### src/rtl/ucsbece154b_victim_pkg.sv
// Shared types for the victim-cache miss controller: FSM states and fill-source encoding.
package ucsbece154b_victim_pkg;

    typedef enum logic [2:0] {
        StIdle,
        StProbe,
        StMemReq,
        StMemWait,
        StFill,
        StDrain
    } state_e;

    typedef enum logic {
        FILL_VC  = 1'b0,
        FILL_MEM = 1'b1
    } fill_src_e;

    // Number of byte-offset bits inside one cache line.
    function automatic int unsigned line_offset_bits(input int unsigned line_width);
        return $clog2(line_width / 8);
    endfunction

endpackage

### src/rtl/ucsbece154b_sat_counter.sv
// Saturating up-counter with synchronous clear; holds at all-ones.
module ucsbece154b_sat_counter #(
    parameter int unsigned WIDTH = 32
) (
    input  logic             clk_i,
    input  logic             clr_i,
    input  logic             inc_i,
    output logic [WIDTH-1:0] cnt_o
);

    logic [WIDTH-1:0] cnt_q, cnt_d;

    always_comb begin
        cnt_d = cnt_q;
        if (clr_i) begin
            cnt_d = '0;
        end else if (inc_i && (cnt_q != {WIDTH{1'b1}})) begin
            cnt_d = cnt_q + {{(WIDTH-1){1'b0}}, 1'b1};
        end
    end

    always_ff @(posedge clk_i) begin
        cnt_q <= cnt_d;
    end

    assign cnt_o = cnt_q;

endmodule

### src/rtl/ucsbece154b_victim_ctrl.sv
// L1 miss controller: probes the victim cache, writes back the L1 eviction, falls back to memory,
// and returns exactly one fill per accepted miss.
module ucsbece154b_victim_ctrl
    import ucsbece154b_victim_pkg::*;
#(
    parameter int unsigned ADDR_WIDTH = 56,
    parameter int unsigned LINE_WIDTH = 128,
    parameter int unsigned CNT_WIDTH  = 32
) (
    input  logic                  clk_i,
    input  logic                  rst_i,
    input  logic                  flush_i,
    input  logic                  miss_valid_i,
    output logic                  miss_ready_o,
    input  logic [ADDR_WIDTH-1:0] miss_addr_i,
    input  logic                  evict_valid_i,
    input  logic [ADDR_WIDTH-1:0] evict_addr_i,
    input  logic [LINE_WIDTH-1:0] evict_data_i,
    output logic                  fill_valid_o,
    output logic [ADDR_WIDTH-1:0] fill_addr_o,
    output logic [LINE_WIDTH-1:0] fill_data_o,
    output logic                  fill_src_o,
    output logic                  vc_en_o,
    output logic                  vc_flush_o,
    output logic [ADDR_WIDTH-1:0] vc_raddr_o,
    input  logic [LINE_WIDTH-1:0] vc_rdata_i,
    input  logic                  vc_hit_i,
    output logic                  vc_we_o,
    output logic [ADDR_WIDTH-1:0] vc_waddr_o,
    output logic [LINE_WIDTH-1:0] vc_wdata_o,
    output logic                  mem_req_valid_o,
    input  logic                  mem_req_ready_i,
    output logic [ADDR_WIDTH-1:0] mem_req_addr_o,
    input  logic                  mem_rsp_valid_i,
    input  logic [LINE_WIDTH-1:0] mem_rsp_data_i,
    output logic [CNT_WIDTH-1:0]  hit_cnt_o,
    output logic [CNT_WIDTH-1:0]  miss_cnt_o
);

    localparam int unsigned OffsetBits = line_offset_bits(LINE_WIDTH);
    localparam logic [ADDR_WIDTH-1:0] LineMask = {ADDR_WIDTH{1'b1}} << OffsetBits;

    state_e                state_q;
    logic [ADDR_WIDTH-1:0] miss_addr_q;
    logic                  evict_valid_q;
    logic [ADDR_WIDTH-1:0] evict_addr_q;
    logic [LINE_WIDTH-1:0] evict_data_q;
    logic [LINE_WIDTH-1:0] fill_data_q;
    fill_src_e             fill_src_q;

    logic hit_inc, miss_inc;

    assign vc_en_o    = ~rst_i;
    assign vc_flush_o = rst_i | flush_i;

    // A same-cycle flush cancels whatever the current state would present.
    always_comb begin
        miss_ready_o    = 1'b0;
        mem_req_valid_o = 1'b0;
        mem_req_addr_o  = '0;
        vc_raddr_o      = '0;
        vc_we_o         = 1'b0;
        vc_waddr_o      = '0;
        vc_wdata_o      = '0;
        fill_valid_o    = 1'b0;
        fill_addr_o     = '0;
        fill_data_o     = '0;
        fill_src_o      = 1'b0;
        if (!rst_i) begin
            unique case (state_q)
                StIdle: miss_ready_o = ~flush_i;
                StProbe: begin
                    vc_raddr_o = miss_addr_q;
                    if (evict_valid_q && !flush_i) begin
                        vc_we_o    = 1'b1;
                        vc_waddr_o = evict_addr_q;
                        vc_wdata_o = evict_data_q;
                    end
                end
                StMemReq: begin
                    if (!flush_i) begin
                        mem_req_valid_o = 1'b1;
                        mem_req_addr_o  = miss_addr_q & LineMask;
                    end
                end
                StFill: begin
                    if (!flush_i) begin
                        fill_valid_o = 1'b1;
                        fill_addr_o  = miss_addr_q;
                        fill_data_o  = fill_data_q;
                        fill_src_o   = fill_src_q;
                    end
                end
                default: ;
            endcase
        end
    end

    assign hit_inc  = !rst_i && !flush_i && (state_q == StProbe) && vc_hit_i;
    assign miss_inc = mem_req_valid_o && mem_req_ready_i;

    always_ff @(posedge clk_i) begin
        if (rst_i) begin
            state_q       <= StIdle;
            miss_addr_q   <= '0;
            evict_valid_q <= 1'b0;
            evict_addr_q  <= '0;
            evict_data_q  <= '0;
            fill_data_q   <= '0;
            fill_src_q    <= FILL_VC;
        end else begin
            unique case (state_q)
                StIdle: begin
                    if (miss_valid_i && miss_ready_o) begin
                        miss_addr_q   <= miss_addr_i;
                        evict_valid_q <= evict_valid_i;
                        evict_addr_q  <= evict_addr_i;
                        evict_data_q  <= evict_data_i;
                        state_q       <= StProbe;
                    end
                end
                StProbe: begin
                    if (flush_i) begin
                        state_q <= StIdle;
                    end else if (vc_hit_i) begin
                        fill_data_q <= vc_rdata_i;
                        fill_src_q  <= FILL_VC;
                        state_q     <= StFill;
                    end else begin
                        state_q <= StMemReq;
                    end
                end
                StMemReq: begin
                    if (flush_i) begin
                        state_q <= StIdle;
                    end else if (mem_req_ready_i) begin
                        state_q <= StMemWait;
                    end
                end
                StMemWait: begin
                    // A response landing with the flush is the one DRAIN would wait for.
                    if (flush_i) begin
                        state_q <= mem_rsp_valid_i ? StIdle : StDrain;
                    end else if (mem_rsp_valid_i) begin
                        fill_data_q <= mem_rsp_data_i;
                        fill_src_q  <= FILL_MEM;
                        state_q     <= StFill;
                    end
                end
                StFill: state_q <= StIdle;
                StDrain: begin
                    if (mem_rsp_valid_i) begin
                        state_q <= StIdle;
                    end
                end
                default: state_q <= StIdle;
            endcase
        end
    end

    ucsbece154b_sat_counter #(
        .WIDTH (CNT_WIDTH)
    ) u_hit_cnt (
        .clk_i (clk_i),
        .clr_i (rst_i),
        .inc_i (hit_inc),
        .cnt_o (hit_cnt_o)
    );

    ucsbece154b_sat_counter #(
        .WIDTH (CNT_WIDTH)
    ) u_miss_cnt (
        .clk_i (clk_i),
        .clr_i (rst_i),
        .inc_i (miss_inc),
        .cnt_o (miss_cnt_o)
    );

endmodule

### config.mk
export PLATFORM = ihp-sg13g2
export DESIGN_NAME = ucsbece154b_victim_ctrl
export DESIGN_NICKNAME = d
export VERILOG_FILES = /design/src/rtl/ucsbece154b_victim_pkg.sv /design/src/rtl/ucsbece154b_sat_counter.sv /design/src/rtl/ucsbece154b_victim_ctrl.sv
export SDC_FILE = /design/constraint.sdc
export NUM_CORES = 1
export LEC_CHECK = 0
export BUFFER_PORTS_ARGS = -buffer_cell sg13g2_buf_4
export CAP_MARGIN = 40
export CORE_AREA = 20 20 337 340
export CTS_BUF_LIST = sg13g2_buf_16
export CTS_CLUSTER_DIAMETER = 100
export DETAILED_ROUTE_END_ITERATION = 10
export DIE_AREA = 0 0 357 360
export GPL_TIMING_DRIVEN = 1
export PLACE_DENSITY = 0.76
export SLEW_MARGIN = 20
export SYNTH_ARGS = -nofsm -noshare
export SYNTH_HDL_FRONTEND = slang
export SYNTH_SLANG_ARGS = --single-unit
### constraint.sdc
create_clock -name clk_i -period 1.2 [get_ports clk_i]
set_input_delay 0.06 -clock clk_i [delete_from_list [all_inputs] [get_ports clk_i]]
set_output_delay 0.06 -clock clk_i [all_outputs]
set_load 0.01 [all_outputs]
==> results of run 1 <==
## layout make-up
cell class | count | area share (%)
timing repair buffer | 1947 | 41.38
sequential | 437 | 26.17
multi-input combinational | 2066 | 24.69
tie | 441 | 3.907
clock buffer | 66 | 3.654
inverter | 25 | 0.1683
clock inverter | 2 | 0.02215
antenna | 1 | 0.006644
## final timing paths
check                         start                to  slack, ns  cells past startpoint
setup / recovery         state_q[2]   vc_wdata_o[120]      -0.37                      8
hold / removal    mem_rsp_data_i[5]    fill_data_q[5]       0.06                      4
setup reg to reg         state_q[2]  evict_addr_q[36]      -0.35                     11
hold reg to reg       evict_valid_q     evict_valid_q       0.30                      2
## kinds of logic (layout without fill, tap and decap cells)
family,Yosys count,after routing
simple gates,1595,1595
flops,437,437
compound gates,313,313
buf+inv,298,2040
mux,156,156
other cells,2,442
xor+xnor,2,2
## state kept, by name, summed over array words and instances, names as in the netlist
register	cells
u_miss_cnt.cnt_o	32
evict_addr_q	56
miss_addr_q	56
u_hit_cnt.cnt_o	32
fill_data_q	128
state_q	3
fill_src_q	1
evict_data_q	128
evict_valid_q	1
## timing repair
action	in CTS	in global routing
resized for setup	426	536
pin swaps	38	77
setup endpoints to repair	889	916
hold endpoints to repair	287	0
hold buffers	318	0
setup buffers	37	38
## Yosys cell counts (all sizes together) (2+ instances only)
cell type	n
a21oi	275
and2	479
and3	10
and4	13
buf	273
dfrbpq	437
inv	25
mux2	156
nand2	512
nand2b	4
nand3	18
nand3b	4
nand4	19
nor2	304
nor2b	22
nor3	162
nor4	15
o21ai	36
or2	6
or3	25
or4	2
xnor2	2
## power by group
part	internal [mW]	total (mW)	switching, mW
Sequential	20.1	20.4	0.226
Clock	8.01	12.9	4.90
Combinational	1.98	3.57	1.59
Total	30.1	36.8	6.72
## metal layers
metal | routed length [µm] | track usage [%] | share of wire (%)
Metal4 | 32290 | 2.910 | 14
Metal2 | 92690 | 42.18 | 40
Metal5 | 3652 | 0.1619 | 1.6
Metal3 | 102600 | 32.39 | 44
## worst reg2reg max path, delay by kind of cell, from the launching register on
family	cells	stage delay [ns]
AOI/OAI and AO/OA	1	0.19
buffers and inverters	7	0.62
DFF	1	0.20
and+or+nand+nor	3	0.36
## through the flow
| step | cells | setup slack, ns |
|---|---|---|
| 5_1_grt | 4985 | -0.5251 |
| 3_5_place_dp | 4528 | -0.4730 |
| 3_3_place_gp | 4524 | -0.2389 |
| 6_report | 4985 | -0.3651 |
| 2_1_floorplan | 3242 | -0.1109 |
| 4_1_cts | 4949 | -0.3124 |
==> summary.txt, run 1 <==
Synthesis
  – Synth cell types: 34
  – Leading post-synthesis cells by cell area: dfrbpq_1, and2_1, nand2_1
  – Ys flop type: dfrbpq_1
  – Post-synthesis sequential area ratio: about half
  – Syn_area_per_cell: approximately 15 µm²
  – Mapped Area: around 43,000 µm²
  – Xor/xnor share of the synthesized area: 0.06706%
  – Simple-gate share of the synthesized area: ~31%
  – Cells after synthesis: about 2,800
  – Synth area leader: dfrbpq_1
  – Post-synth top area share: roughly half
  – Largest family of logic cells by synthesized area: simple AND/OR/NAND/NOR gates
  – Mux share of post-synthesis cell area: 6.538%
  – Post-synthesis register bit count: between 400 and 500
  – Yosys Warn Count: 1
  – Post-synthesis compound-gate area fraction: between 6 and 7%

Clock network
  – CTS tree: built
  – Clk root buf: buf_16
  – Clock Sinks: about 440
  – Latest clock arrival within the worst-skew pair: 0.31 ns
  – H-tree levels: 3
  – Longest Clk Path Bufs: 3
  – Reg clk slew, reported paths: roughly 0.030 ns
  – Cts bufs inserted: 65

Critical path
  – Arrival @ worst endpoint: between 1.5 and 2 ns
  – Kind of critical path: reg2out
  – Worst-path fanout max: 8
  – Critical path's most frequent cell: buf_8
  – Startpoint type of the worst setup path: register
  – CP Capture Type: output pin
  – Top delay family on crit path: buffers and inverters
  – WP data required: 1.14 ns
  – Critical Path Max Stage Delay: around 0.2 ns
  – Crit path cell chain: buf_8 > nor3_2 > and3_1 > buf_8 > buf_16 > buf_2 > and2_1 > buf_4
  – Buf/Inv on CP: 5
  – Slowest CP cell: dfrbpq_2

Placement
  – RD Place Congestion: between 0.7 and 0.8
  – Port buffer count: about 1,100
  – Placement Cell Area: 65,170 µm²
  – Post-DP HPWL: around 140,000 µm

Route
  – 1st-pass router iterations: 5
  – DR iter-0 viols: around 4,300
  – Routed vias: 32,860
  – Final ANT Viol Nets: 0
  – DRT Wirelength: around 230,000 µm
  – Mean routed wirelength per cell: around 46 µm
  – DR vias/cell: 6.591
  – # DRC: 0

Min path
  – Worst hold path type: in2reg

Pwr
  – Max VDD drop: 0.01247 V
  – PwrDens: roughly 450 nW/µm²
  – Design Power: about 37 mW
  – Pleak: approximately 2300 nW

Layout
  – Most common cell after layout, fill and taps aside: buf_4
  – Reg area: 21,440 µm²
  – Multi-input gate area: 20,230 µm²
  – Area Growth Syn to Fin: 89.23%
  – Util after Layout: between 80% and 90%
  – Fillers: around 2,800
  – Final nets: around 5,500
  – Fraction of layout cells with a size suffix above 1: 35.96%
  – Design area: around 82,000 µm²
  – Commonest cells after routing, fill and taps aside: buf_4, tiehi, buf_8, nand2_1, dfrbpq_1

Outcome
  – Outcome: finished with violations
  – Failing checks: negative setup slack

STA
  – FMAX: ~0.64 GHz
  – Hold Fails Final Rpt: 0
  – Slew @ Worst Pin: ~0.34 ns
  – Rel. slew slack: between 80 and 90%
  – Setup TNS: -171.24 ns
  – Final min period: 1.565 ns
  – Final WS setup: -0.3651 ns
  – Clock skew: 0.009342 ns
  – RSZ-0062 raised after global routing: true
  – Min Hold Slack: roughly 0.061 ns
  – Setup violations, final: a little over 900
  – Final worst path period share: 130.4%
  – Max-fanout violation count: 0
  – Final Max Tran Viols: 0

Die
  – CORE AREA: slightly below 100,000 µm²
  – IO Pins: between 1,000 and 1,500
  – Row count: slightly above 80
  – Chip Height: roughly 360 µm
  – Num tapcells: 0
  – Starting density of the core: 43.56%
  – Area of the die: between 100,000 and 150,000 µm²
  – Die W: approximately 360 µm

Global route
  – Initial antenna violation count: 7
  – Vias in the first global route: a little under 30,000
  – Largest net degree at the start of global routing: 9
  – GR Util All Layers: 19.14%
  – First-pass GRT wire length: about 270,000 µm
  – GRT overflow: 0

Flow run
  – Max Cap Viol: 0
No activity file was read; power rests on OpenSTA's default activity.
==> run 2, diff against run 1 <==
Settings changed: ABC_AREA from default to 1, CORE_AREA 20 20 337 340 to 20 20 344 347, DIE_AREA 0 0 357 360 to 0 0 364 367, MAX_ROUTING_LAYER from default to Metal4, PLACE_DENSITY 0.76 to 0.71.
==> summary.txt, run 2 <==
Global route
  – Initial antenna violation count: 4
  – Largest net degree at the start of global routing: 9
  – GR Layer Usage Metal2: between 40% and 50%
  – First-pass GRT wire length: between 200,000 and 300,000 µm
  – GR Util Metal4: 2.244%
  – Gr busiest metal: Metal2
  – Vias in the first global route: just under 30,000
  – GR Util All Layers: between 20% and 30%
  – GR Util Metal3: roughly a quarter
  – GRT overflow: 0

Die
  – CORE AREA: 103,900 µm²
  – Area of the die: roughly 130,000 µm²
  – Row count: between 80 and 90
  – Chip Height: between 300 and 400 µm
  – IO Pins: between 1,000 and 1,500
  – Num tapcells: 0
  – Starting density of the core: about two fifths
  – Die W: between 300 and 400 µm

Layout
  – Most common cell after layout, fill and taps aside: buf_4
  – Non-filler instance count after layout: between 5,000 and 6,000
  – Area Growth Syn to Fin: 101.2%
  – Fraction of layout cells with a size suffix above 1: a little under two fifths
  – Fillers: 3,360
  – Util after Layout: roughly four fifths
  – Largest registers: evict_data_q (128), fill_data_q (128)
  – Final nets: between 5,000 and 6,000
  – Design area: ~84,000 µm²
  – Commonest cells after routing, fill and taps aside: buf_4, a21oi_1, tiehi, dfrbpq_1, buf_1

STA
  – Final Max Tran Viols: 0
  – Final WS setup: -1.247 ns
  – Setup violations, final: 912
  – Rel. slew slack: 88.90%
  – Max-fanout violation count: 0
  – FMAX: a little over 0.4 GHz
  – Clock skew: about 0.0079 ns
  – Slew @ Worst Pin: roughly 0.28 ns
  – Final min period: 2.447 ns
  – Min Hold Slack: a little under 0.05 ns
  – RSZ-0062 raised after global routing: true
  – Final worst path period share: 204.0%
  – Hold Fails Final Rpt: 0

Placement
  – Port buffer count: ~1,100
  – Placement Cell Area: 64,510 µm²
  – Post-DP HPWL: about 140,000 µm
  – RD Place Congestion: approximately 1
  – Placed instance count: roughly 4,700

Critical path
  – RR Startpoint: u_hit_cnt.cnt_o[0]
  – Startpoint type of the worst setup path: register
  – R2R depth: 18
  – Critical path's most frequent cell: nor3_2
  – Buf/Inv on CP: 2
  – Arrival @ worst endpoint: 2.59 ns
  – Critical R2R Capture: u_hit_cnt.cnt_o[11]
  – Critical Path End: u_hit_cnt.cnt_o[11]
  – CP Capture Type: register
  – Kind of critical path: reg2reg
  – WP data required: about 1.3 ns
  – Worst-path fanout max: 8
  – CP Depth: 18
  – Slowest CP cell: dfrbpq_2
  – Top delay family on crit path: simple AND/OR/NAND/NOR gates
  – Crit path cell chain: nand2_2 > nor3_2 > nand4_1 > nor3_2 > nand4_1 > nor3_2 > nand2_2 > nor2b_2 > nand3_1 > nor2_2 > nand4_1 > nor3_2 > nand3_1 > nand2_2 > buf_8 > buf_8 > nor2_1 > nor3_1
  – Critical Path Source: u_hit_cnt.cnt_o[0]
  – Critical Path Max Stage Delay: approximately 0.19 ns
  – Worst reg-to-reg setup slack: -1.25 ns

Route
  – # DRC: 0
  – Mean routed wirelength per cell: roughly 40 µm
  – Final ANT Viol Nets: 0
  – 1st-pass router iterations: 5
  – DR iter-0 viols: 3,284
  – DRT Wirelength: slightly above 200,000 µm
  – Routed vias: roughly 32,000
  – DR vias/cell: ~6.1

Pwr
  – PwrDens: 570.0 nW/µm²
  – Sw frac: 22.69%
  – Design Power: 47.63 mW
  – Power share of the sequential group: slightly below 50%
  – Sw Pwr: 10.81 mW
  – Pleak: roughly 2400 nW
  – Comb pwr share: roughly a quarter
  – Int Power: around 37 mW
  – Clk pwr share: 26.2%
  – Max VDD drop: around 0.016 V

Clock network
  – Clk root buf: buf_16
  – Latest clock arrival within the worst-skew pair: approximately 0.30 ns
  – H-tree levels: 3
  – Clock Sinks: 437
  – Longest Clk Path Bufs: 3
  – CTS tree: built
  – Reg clk slew, reported paths: about 0.030 ns
  – Cts bufs inserted: 64

Min path
  – Worst hold path type: in2reg
  – Hold path depth: 3

Synthesis
  – Post-synth top area share: between 50% and 60%
  – Most common cell in the synthesized netlist: a21oi_1
  – Commonest cells post-synth: a21oi_1, dfrbpq_1, o21ai_1
  – Synth area leader: dfrbpq_1
  – Yosys Warn Count: 1
  – Ys flop type: dfrbpq_1
  – Leading post-synthesis cells by cell area: dfrbpq_1, a21oi_1, o21ai_1
  – Mapped Area: 41,530 µm²
  – Syn_area_per_cell: 14.54 µm²
  – Synth cell types: 30
  – Post-synthesis sequential area ratio: between 50% and 60%
  – Post-synthesis register bit count: 437
  – Cells after synthesis: approximately 2,900

Flow run
  – Max Cap Viol: 0

Outcome
  – Failing checks: negative setup slack
  – Outcome: finished with violations
run 2: cell types whose count changed after synthesis, moves of 65 or more:
cell     before  now
and2_1      479    4
nand2_1     512   86
o21ai_1      36  379
inv_1        25  299
a21oi_1     275  548
nor2b_1      22  262
mux2_1      156    0
buf_1        98  247
buf_2       130    8
nor3_1      156   91
run 2: cell type report:
| class | instances | area [µm²] | area share, % |
|---|---|---|---|
| inverter | 301 | 1702 | 2.036 |
| clock inverter | 3 | 16.33 | 0.01954 |
| clock buffer | 65 | 2948 | 3.528 |
| antenna | 4 | 21.77 | 0.02605 |
| sequential | 437 | 21420 | 25.63 |
| timing repair buffer | 2204 | 36030 | 43.12 |
| tie | 441 | 3201 | 3.830 |
| multi-input combinational | 1851 | 18230 | 21.81 |
run 2: worst min-delay path by stage:
stage | to | slack (ns) | from
6_report | fill_data_q[25] | 0.05 | mem_rsp_data_i[25]
5_1_grt | evict_addr_q[40] | -0.0009 | evict_addr_i[40]
4_1_cts | fill_data_q[85] | 0.0001 | vc_rdata_i[85]
3_5_place_dp | miss_addr_q[26] | 0.27 | miss_addr_i[26]
3_3_place_gp | evict_data_q[86] | 0.26 | evict_data_i[86]
2_1_floorplan | evict_addr_q[14] | 0.20 | evict_addr_i[14]
run 2: cells by family after synthesis:
group / count (synthesis) / share of synthesized area (%)
simple gates: 886 / 17.74
flops: 437 / 51.55
buf+inv: 567 / 9.100
compound gates: 927 / 20.25
other cells: 2 / 0.03495
xor+xnor: 38 / 1.328
run 2: worst reg2reg max path, stage delays in order, from the launching register on:
cell      delay (ns)
dfrbpq_2        0.19
nand2_2         0.07
nor3_2          0.11
nand4_1         0.18
nor3_2          0.17
nand4_1         0.18
nor3_2          0.15
nand2_2         0.09
nor2b_2         0.06
nand3_1         0.11
nor2_2          0.09
nand4_1         0.16
nor3_2          0.14
nand3_1         0.12
nand2_2         0.05
buf_8           0.11
buf_8           0.10
nor2_1          0.05
nor3_1          0.15
run 2: through the flow:
stage | worst slack [ns] | setup TNS [ns]
3_5_place_dp | -1.007 | -153.34
3_3_place_gp | -0.9177 | -121.17
2_1_floorplan | -1.070 | -59.78
6_report | -1.247 | -231.45
5_1_grt | -1.433 | -342.87
4_1_cts | -0.9614 | -227.89
run 2: layer usage:
metal	routed length [µm]	part of all wire [%]
Metal5	0	0
Metal2	102800	50
Metal3	80760	39
Metal4	23880	12
run 2: power groups by stage:
stage | logic (mW) | registers [mW] | clock network [mW]
finish | 12.1 | 23.0 | 12.5
global route | 12.7 | 23.1 | 12.9
CTS | 8.98 | 22.9 | 12.3
detailed placement | 7.50 | 23.0 | 0
global placement | 7.38 | 23.0 | 0
floorplan | 3.84 | 22.8 | 0
run 2: what timing repair did:
item,CTS,global route
endpoints found under the setup margin,909,916
pin swaps,42,101
hold buffers,393,5
gates cloned,0,0
gates resized for setup,380,670
setup buffers,100,74
hold endpoints to repair,337,5
